<file path="src/rtl/ca_rule_scheduler.sv">
// Band/rule sequencer for the VGA cellular-automaton datapath: rule table, row/band tracking,
// seed-frame control and optional frame scrolling (enabled by defining CA_AUTOSCROLL_EN).
module ca_rule_scheduler #(
   parameter int unsigned BAND_ROWS  = 32,
   parameter int unsigned SCROLL_DIV = 4
) (
   input  logic       clk,
   input  logic       rst_n,
   input  logic       frame_start,
   input  logic       row_tick,
   input  logic       reseed,
   input  logic       pause,
   input  logic       cfg_wr,
   input  logic [2:0] cfg_addr,
   input  logic [7:0] cfg_data,
   output logic [7:0] rule,
   output logic [5:0] rule_color,
   output logic [2:0] band,
   output logic       seed_frame
);

   localparam int unsigned RowW = 3 + $clog2(BAND_ROWS);

   typedef enum logic [1:0] {StWait, StSeed, StRun} state_e;

   state_e          state_q, state_d;
   logic            seed_pend_q;
   logic [RowW-1:0] row_cnt_q, row_cnt_d;
   logic [RowW-1:0] frame_base;
   logic [7:0]      rule_tbl_q [8];
   logic [7:0]      rule_q;
   logic            enter_seed;

   // A reseed arriving with frame_start counts for this boundary.
   always_comb begin
      state_d = state_q;
      if (frame_start) begin
         case (state_q)
            StWait:        state_d = StSeed;
            StSeed, StRun: state_d = (seed_pend_q || reseed) ? StSeed : StRun;
            default:       state_d = StWait;
         endcase
      end
   end

   assign enter_seed = frame_start && (state_d == StSeed);

`ifdef CA_AUTOSCROLL_EN
   localparam int unsigned FcW = (SCROLL_DIV > 1) ? $clog2(SCROLL_DIV) : 1;

   logic [FcW-1:0]  frame_cnt_q, frame_cnt_d;
   logic [RowW-1:0] base_ofs_q, base_ofs_d;

   always_comb begin
      frame_cnt_d = frame_cnt_q;
      base_ofs_d  = base_ofs_q;
      if (enter_seed) begin
         frame_cnt_d = '0;
         base_ofs_d  = '0;
      end else if (frame_start && (state_q == StRun) && !pause) begin
         if (frame_cnt_q == FcW'(SCROLL_DIV - 1)) begin
            frame_cnt_d = '0;
            base_ofs_d  = base_ofs_q + RowW'(1);
         end else begin
            frame_cnt_d = frame_cnt_q + FcW'(1);
         end
      end
   end

   always_ff @(posedge clk) begin
      if (!rst_n) begin
         frame_cnt_q <= '0;
         base_ofs_q  <= '0;
      end else begin
         frame_cnt_q <= frame_cnt_d;
         base_ofs_q  <= base_ofs_d;
      end
   end

   // The new frame starts from the offset updated on this same boundary.
   assign frame_base = base_ofs_d;
`else
   logic unused_pause;
   assign unused_pause = pause;
   assign frame_base   = '0;
`endif

   always_comb begin
      row_cnt_d = row_cnt_q;
      if (frame_start) begin
         row_cnt_d = enter_seed ? '0 : frame_base;
      end else if (row_tick) begin
         row_cnt_d = row_cnt_q + RowW'(1);
      end
   end

   always_ff @(posedge clk) begin
      if (!rst_n) begin
         state_q     <= StWait;
         seed_pend_q <= 1'b1;
         row_cnt_q   <= '0;
         rule_q      <= 8'd30;
      end else begin
         state_q   <= state_d;
         row_cnt_q <= row_cnt_d;
         rule_q    <= rule_tbl_q[band];
         if (enter_seed) begin
            seed_pend_q <= 1'b0;
         end else if (reseed) begin
            seed_pend_q <= 1'b1;
         end
      end
   end

   always_ff @(posedge clk) begin
      if (!rst_n) begin
         rule_tbl_q[0] <= 8'd30;
         rule_tbl_q[1] <= 8'd110;
         rule_tbl_q[2] <= 8'd22;
         rule_tbl_q[3] <= 8'd73;
         rule_tbl_q[4] <= 8'd90;
         rule_tbl_q[5] <= 8'd146;
         rule_tbl_q[6] <= 8'd105;
         rule_tbl_q[7] <= 8'd102;
      end else if (cfg_wr) begin
         rule_tbl_q[cfg_addr] <= cfg_data;
      end
   end

   assign band       = row_cnt_q[RowW-1 -: 3];
   assign seed_frame = (state_q == StSeed);
   assign rule       = rule_q;
   assign rule_color = rule_q[6:1];

endmodule

</file>
<file path="config.mk">
export PLATFORM = ihp-sg13g2
export DESIGN_NAME = ca_rule_scheduler
export DESIGN_NICKNAME = d
export VERILOG_FILES = /design/src/rtl/ca_rule_scheduler.sv
export SDC_FILE = /design/constraint.sdc
export NUM_CORES = 1
export LEC_CHECK = 0
export BUFFER_PORTS_ARGS = -buffer_cell sg13g2_buf_2
export CAP_MARGIN = 20
export CORE_MARGIN = 20
export CORE_UTILIZATION = 50
export CTS_CLUSTER_DIAMETER = 30
export DETAILED_ROUTE_END_ITERATION = 8
export PLACE_DENSITY_LB_ADDON = 0.15
export SETUP_SLACK_MARGIN = 0.02
export SYNTH_ARGS = -nofsm -noshare
export SYNTH_HDL_FRONTEND = slang
export SYNTH_SLANG_ARGS = --single-unit
</file>
<file path="constraint.sdc">
create_clock -name clk -period 1.29 [get_ports clk]
set_input_delay 0.0645 -clock clk [delete_from_list [all_inputs] [get_ports clk]]
set_output_delay 0.0645 -clock clk [all_outputs]
set_load 0.02 [all_outputs]
</file>
==> results of run 1 <==
## cell families (layout without fill, tap and decap cells)
group / Yosys count / after routing / synth area share [%]
multiplexers: 93 / 93 / 25.0
XOR/XNOR: 4 / 4 / 0.753
AND/OR/NAND/NOR: 114 / 114 / 13.4
buffers and inverters: 46 / 106 / 6.09
AO/OA/AOI/OAI: 16 / 16 / 1.98
flip-flops: 83 / 83 / 52.7
other: 1 / 83 / 0.0941
## worst max-delay path, stage by stage, from the launching register on
cell	delay, ps
dfrbpq_1	240
buf_1	180
buf_1	180
buf_2	140
## through the flow
stage                     instances  hold WS [ps]  cell area (sq um)  util, %  setup WS [ps]
final                           499          26.0               9040     60.4            155
after global routing            499          38.1               9040     60.4           61.3
after CTS                       499          11.2               9040     60.4            116
after detailed placement        458           291               8400     56.1            263
after global placement          458           283               8400     56.1            249
after floorplan                 439           186               8310        -            356
## placed cells by master, fill, tap and decap left out
cell | synthesis | layout
a21o_1 | 2 | 2
a21oi_1 | 9 | 9
and2_1 | 34 | 34
and4_1 | 1 | 1
buf_1 | 27 | 17
buf_2 | 2 | 44
buf_4 | 10 | 1
buf_8 | 4 | 17
dfrbpq_1 | 83 | 83
dlygate4sd3_1 | 0 | 11
inv_1 | 3 | 16
mux2_1 | 81 | 81
mux4_1 | 12 | 12
nand2_1 | 8 | 8
nand2b_1 | 43 | 43
nand3_1 | 4 | 4
nand3b_1 | 3 | 3
nand4_1 | 2 | 2
nor2_1 | 13 | 13
nor2b_1 | 1 | 1
nor3_2 | 1 | 1
o21ai_1 | 5 | 5
or2_1 | 1 | 1
or3_1 | 3 | 3
tiehi | 1 | 83
xnor2_1 | 2 | 2
xor2_1 | 2 | 2
## registers in the layout, summed over array words and instances, names as in the netlist
name         count
rule_tbl_q      64
rule             8
row_cnt_q        8
seed_pend_q      1
state_q          2
## synth_stat cells (all sizes together)
cell type | number | area [sq um]
nor2b | 1 | 9.07
nand4 | 2 | 21.8
mux4 | 12 | 457
tiehi | 1 | 7.26
o21ai | 5 | 45.4
and4 | 1 | 14.5
or2 | 1 | 9.07
xor2 | 2 | 29.0
or3 | 3 | 38.1
buf | 43 | 454
inv | 3 | 16.3
nand3 | 4 | 36.3
nor3 | 1 | 16.3
a21o | 2 | 25.4
nand2b | 43 | 390
nand3b | 3 | 38.1
mux2 | 81 | 1470
and2 | 34 | 308
dfrbpq | 83 | 4070
a21oi | 9 | 81.6
nor2 | 13 | 94.3
nand2 | 8 | 58.1
xnor2 | 2 | 29.0
## power by group
part / switching (mW) / internal (mW)
clock: 0.686 / 0.966
combinational: 0.113 / 0.102
sequential: 0.0176 / 3.40
total: 0.817 / 4.47
## layout make-up
cell class,instances,area [sq um]
clock buffer,17,392
clock inverter,13,70.8
fill,781,5930
inverter,3,16.3
multi-input combinational,227,3170
sequential,83,4070
tie,83,602
timing repair buffer,73,726
## per-layer routing
metal / wire length [um] / global-route usage (%) / up-vias / share of wire (%)
Metal2: 5930 / 14.8 / 1157 / 50
Metal3: 5690 / 10.8 / 15 / 48
Metal1: - / - / 1469 / -
Metal4: 157 / 0 / 0 / 1.3
Metal5: 0 / 0 / - / 0
## timing repair
item / 4_1_cts / 5_1_grt
hold buffers: 11 / 0
setup endpoints to repair: 0 / 0
hold endpoints to repair: 69 / 0
gates resized for setup: 0 / 0
## how the worst max path moves through the flow
stage | from | endpoint | slack [ps]
6_report | row_cnt_q[6] | band[1] | 160
4_1_cts | row_cnt_q[6] | band[1] | 120
3_5_place_dp | row_cnt_q[6] | rule[6] | 260
5_1_grt | row_cnt_q[6] | band[1] | 60
3_3_place_gp | row_cnt_q[6] | rule[6] | 250
2_1_floorplan | row_cnt_q[6] | rule[4] | 360
==> flow_summary.yaml, run 1 <==
floorplanning:
  die_y_um: 164
  fp.coreArea_sq_mm: 0.0150
  dieArea_sq_mm: 0.0270
  initial_utilization_pct: 51.5
  nWellTaps: 0
  num_io_pins: 36
  die_x_um: 164
  num_rows: 32
sta:
  finalSetupTns_ps: 0
  slew_headroom_pct: 86.2
  setup_viol: 0
  maxSlewViolCount: 0
  tightestPinTransition_ps: 346
  hold_violations: 0
  rsz0062_at_grt: "no"
  fin_crit_ps: 1130
  max_freq_ghz: 0.881
  finalCritPeriodShare_pct: 88.0
  drv_fanout: 1
  fin_skew_ps: 3.81
worst_setup_path:
  timing.reg2reg.setup_slack_ps: 250
  cp.arrival_ps: 1070
  path_class: "flop to output pin"
  cp_data_required_time_ps: 1230
  reg2regPathDepth: 5
  crit-reg2reg-capture: "rule[6]"
  cp_max_fo: 5
  crit_path_start_kind: "flop"
  worstSetupEndpointType: "output pin"
  r2r-start: "row_cnt_q[6]"
route:
  final_antenna_net_count: 0
  drc: 0
  drtIter0Drc: 66
  routed_wl_mm: 11.8
  post_drt_wl_per_cell_um: 23.6
  vias: 2641
  firstDrtPassIters: 4
  viasPerCell: 5.29
global_route:
  grt.overflow.total: 0
  antenna_found_initial: 0
  grt_pass1_vias: 2904
  grtUsageTotal_pct: 6.29
  grt_max_degree: 17
  grt_pass1_wl_mm: 18.7
placement:
  post-dp-hpwl_mm: 8.19
  io_buffer_count: 34
  gp_congestion: 0.498
clock_tree:
  cts_made_buffers: 17
  cts_setup_buffers: 0
  cts_max_level: 4
  cts_buffer_depth: 2
  path_clk_slew_ps: 30
  clock-root-buffer: "buf_4"
  cts_tree: "built"
  cts_sinks: 83
  clock_latency_ps: 340
outcome:
  status: "complete, but fails checks"
  violations: "max-fanout violations"
min_path:
  min_from: "reseed"
  hp-class: "input pin to flop"
  min_path_cells: 4
  worstHoldEndpoint: "state_q[1]"
cells_and_area:
  nNetsFinal: 506
  drive_gt1_share_pct: 12.6
  n_antenna_cell: 0
  area_delta_synth_final_pct: 17.2
run:
  drv_cap: 0
synthesis:
  syn_area_sq_mm: 0.00771
  ys_warn_count: 1
  synth-seq-area-share_pct: 52.7
  ys_seq_elements: 83
  synth_cell_types: 26
  syn_inst: 357
  synth.avg_cell_area_sq_um: 21.6
pwr:
  p_per_area_mw_per_mm2: 584
  leakage_nw: 422
  ir_worst_vdd_v: 0.0172
  p_total_mw: 5.28
Power figures use the tool's default switching activity.
==> run 2: changes to the inputs <==
Settings changed: BUFFER_PORTS_ARGS -buffer_cell sg13g2_buf_2 to -buffer_cell sg13g2_buf_1, PLACE_DENSITY from default to 0.73, PLACE_DENSITY_LB_ADDON 0.15 to default.
==> flow_summary.yaml, run 2 (synthesis results as in run 1) <==
sta:
  hold_violations: 0
  maxSlewViolCount: 0
  finalSetupTns_ps: 0
  slew_headroom_pct: 86.8
  fin_crit_ps: 1190
  tightestPinTransition_ps: 330
  finalCritPeriodShare_pct: 91.9
  drv_fanout: 1
  whs_ps: 21.0
  rsz0062_at_grt: "no"
  finalWorstSetupSlack_ps: 105
  setup_viol: 0
  fin_skew_ps: 5.98
  max_freq_ghz: 0.844
floorplanning:
  die_x_um: 164
  nWellTaps: 0
  die_y_um: 164
  dieArea_sq_mm: 0.0270
  num_io_pins: 36
  initial_utilization_pct: 51.5
  fp.coreArea_sq_mm: 0.0150
  num_rows: 32
route:
  viasPerCell: 5.36
  post_drt_wl_per_cell_um: 23.9
  final_antenna_net_count: 0
  vias: 2624
  firstDrtPassIters: 4
  drtIter0Drc: 114
  routed_wl_mm: 11.7
  drc: 0
min_path:
  hp-class: "input pin to flop"
  min_from: "cfg_data[0]"
global_route:
  grt_max_degree: 17
  metal4_usage_pct: 0
  antenna_found_initial: 0
  busiest_layer: "Metal2"
  grt_pass1_wl_mm: 18.5
  grt_pass1_vias: 2864
  grtUsageTotal_pct: 6.29
  grtUsagemetal2_pct: 16.3
  grt.overflow.total: 0
  gr-usage-metal3_pct: 9.64
worst_setup_path:
  startpoint: "row_cnt_q[6]"
  cp_data_required_time_ps: 1230
  critPathSlowestCell: "dfrbpq_1"
  path_class: "flop to output pin"
  r2r-start: "row_cnt_q[6]"
  critPathMaxStageDelay_ps: 210
  cp.arrival_ps: 1120
  crit_top_cell: "buf_1"
  worstSetupEndpointType: "output pin"
  crit_path_start_kind: "flop"
  crit_chain: "buf_1 -> buf_1 -> buf_1"
  cp_max_fo: 7
clock_tree:
  cts_made_buffers: 17
  cts_sinks: 83
  cts_max_level: 4
  cts_tree: "built"
  clock-root-buffer: "buf_4"
  clock_latency_ps: 340
  ctsHoldBuffers: 2
  cts_setup_buffers: 0
  path_clk_slew_ps: 30
  cts_resized: 0
  cts_buffer_depth: 2
cells_and_area:
  n_antenna_cell: 0
  top_register: "rule_tbl_q"
  finish.utilization_pct: 59.0
  stdcell_count: 490
  area_delta_synth_final_pct: 14.5
  final_cell_mix: "dfrbpq_1 (83), tiehi (83), mux2_1 (81)"
  fillers: 784
  multi_input_area_sq_mm: 0.00317
  fin_area_sq_mm: 0.00884
  drive_gt1_share_pct: 5.92
  seqCellArea_sq_mm: 0.00407
  nNetsFinal: 497
  largest_register_ff_count: 64
pwr:
  leakage_nw: 433
  p_total_mw: 5.26
  ir_worst_vdd_v: 0.00977
  p_per_area_mw_per_mm2: 595
outcome:
  violations: "max-fanout violations"
  status: "complete, but fails checks"
placement:
  dp_cells: 458
  gp_congestion: 0.489
  dpl_cell_area_sq_mm: 0.00834
  io_buffer_count: 34
  pre_cts_slack_ps: 242
  post-dp-hpwl_mm: 8.34
run:
  drv_cap: 0
## run 2: worst paths after layout
kind / cells past startpoint / slack (ps) / endpoint
hold / removal: 2 / 20 / rule_tbl_q[1][0]
setup reg to reg: 4 / 240 / rule[4]
hold reg to reg: 2 / 350 / row_cnt_q[4]
setup / recovery: 3 / 100 / band[1]
## run 2: worst max-delay path, delay by kind of cell (launching register included)
| family | cells | cell delay (ps) |
|---|---|---|
| DFF | 1 | 210 |
| buffers and inverters | 3 | 570 |
## run 2: per-layer routing
metal / routed length, um / share of wire, %
Metal5: 0 / 0
Metal4: 58 / 0.50
Metal3: 4890 / 42
Metal2: 6770 / 58
## run 2: final cells by class
type	instances	share of cell area [%]
inverters	3	0.185
multi-input cells	227	35.9
tie cells	83	6.82
clock inverters	13	0.801
flip-flops and latches	83	46.0
repair buffers	64	5.85
clock buffers	17	4.44
## run 2: power breakdown
group          total (mW)  internal [mW]  switching, mW
Combinational       0.195         0.0826          0.112
Sequential           3.42           3.40         0.0177
Clock                1.64          0.965          0.679
Total                5.26           4.45          0.809
==> run 3: changes to the inputs <==
Settings changed: CORE_ASPECT_RATIO from default to 1.5.
==> flow_summary.yaml, run 3 (synthesis results as in run 1) <==
outcome:
  status: "complete, but fails checks"
  violations: "max-fanout violations"
min_path:
  hp-class: "input pin to flop"
run:
  drv_cap: 0
cells_and_area:
  nNetsFinal: 494
  n_antenna_cell: 0
  fin_area_sq_mm: 0.00918
  finish.utilization_pct: 61.8
  drive_gt1_share_pct: 6.57
  largest_register_ff_count: 64
  top_register: "rule_tbl_q"
  final_cell_mix: "dfrbpq_1 (83), tiehi (83), mux2_1 (81)"
  area_delta_synth_final_pct: 19.0
pwr:
  power_switching_share_pct: 15.1
  ir_worst_vdd_v: 0.00579
  seqPwrFrac_pct: 54.1
  p_sw_uw: 955
  leakage_nw: 415
  pwr-share-clk_pct: 42.9
  internal_power_mw: 5.37
  p_comb_share_pct: 3.0
  p_per_area_mw_per_mm2: 689
route:
  drtIter0Drc: 111
  firstDrtPassIters: 4
  post_drt_wl_per_cell_um: 24.0
  vias: 2609
  final_antenna_net_count: 0
  routed_wl_mm: 11.7
  drc: 0
  viasPerCell: 5.36
sta:
  tightestPinTransition_ps: 349
  max_freq_ghz: 0.958
  drv_fanout: 1
  hold_violations: 0
  setup_viol: 0
  rsz0062_at_grt: "no"
  finalCritPeriodShare_pct: 80.9
  slew_headroom_pct: 86.1
  finalSetupTns_ps: 0
  fin_skew_ps: 8.06
  maxSlewViolCount: 0
  fin_crit_ps: 1040
global_route:
  grt_pass1_vias: 2818
  grt_max_degree: 17
  grt.overflow.total: 0
  grt_pass1_wl_mm: 18.7
  antenna_found_initial: 0
  grtUsageTotal_pct: 6.34
clock_tree:
  cts_sinks: 83
  cts_setup_buffers: 0
  clock_latency_ps: 300
  cts_made_buffers: 17
  cts_max_level: 4
  cts_tree: "built"
  cts_buffer_depth: 2
  ctsHoldBuffers: 0
  cts_resized: 0
  clock-root-buffer: "buf_8"
  path_clk_slew_ps: 30
worst_setup_path:
  worstSetupEndpointType: "flop"
  cp_max_fo: 8
  path_class: "flop to flop"
  cp_data_required_time_ps: 1470
  crit_path_start_kind: "flop"
  cp.arrival_ps: 1220
floorplanning:
  dieArea_sq_mm: 0.0272
  num_rows: 39
  die_x_um: 141
  fp.coreArea_sq_mm: 0.0149
  nWellTaps: 0
  die_y_um: 192
  num_io_pins: 36
  initial_utilization_pct: 51.9
placement:
  post-dp-hpwl_mm: 8.28
  io_buffer_count: 34
  gp_congestion: 0.490
  dpl_cell_area_sq_mm: 0.00836
run 3: stage by stage:
stage          hold WS (ps)  power, mW  setup slack, ps  cells
3_3_place_gp            305       3.63              259    457
3_5_place_dp            314       3.64              247    457
6_report               23.7       6.32              246    487
2_1_floorplan           186       3.59              356    439
4_1_cts               0.849       6.37              240    487
5_1_grt                19.3       6.51              179    487
run 3: final cells by class:
type | count | area, sq um
clock buffer | 17 | 749
clock inverter | 13 | 70.8
fill | 731 | 5680
inverter | 3 | 16.3
multi-input combinational | 227 | 3170
sequential | 83 | 4070
tie | 83 | 602
timing repair buffer | 61 | 503
run 3: power groups by stage:
| stage | clock, mW | combinational (mW) | sequential (mW) |
|---|---|---|---|
| after detailed placement | 0 | 0.186 | 3.45 |
| after floorplan | 0 | 0.147 | 3.45 |
| after global routing | 2.87 | 0.213 | 3.42 |
| final | 2.71 | 0.190 | 3.42 |
| after CTS | 2.76 | 0.187 | 3.42 |
| after global placement | 0 | 0.181 | 3.45 |
run 3: layer usage:
layer / vias to the layer above / wire length, um / global-route usage (%)
Metal1: 1444 / - / -
Metal2: 1145 / 6590 / 16.5
Metal3: 18 / 5020 / 9.66
Metal4: 2 / 85 / 0
Metal5: - / 3 / 0
run 3: critical path, cell delays in order, from the launching register on:
cell      delay [ps]
dfrbpq_1         280
buf_4            190
mux2_1           170
mux4_1           200
nand2b_1          90
run 3: path summary, 6_finish.rpt:
check | startpoint | end | slack [ps] | cells past startpoint
worst max register to register | row_cnt_q[6] | rule[2] | 250 | 4
worst max-delay path | row_cnt_q[6] | rule[2] | 250 | 4
worst min register to register | row_cnt_q[1] | row_cnt_q[1] | 360 | 2
worst min-delay path | row_tick | row_cnt_q[0] | 20 | 3
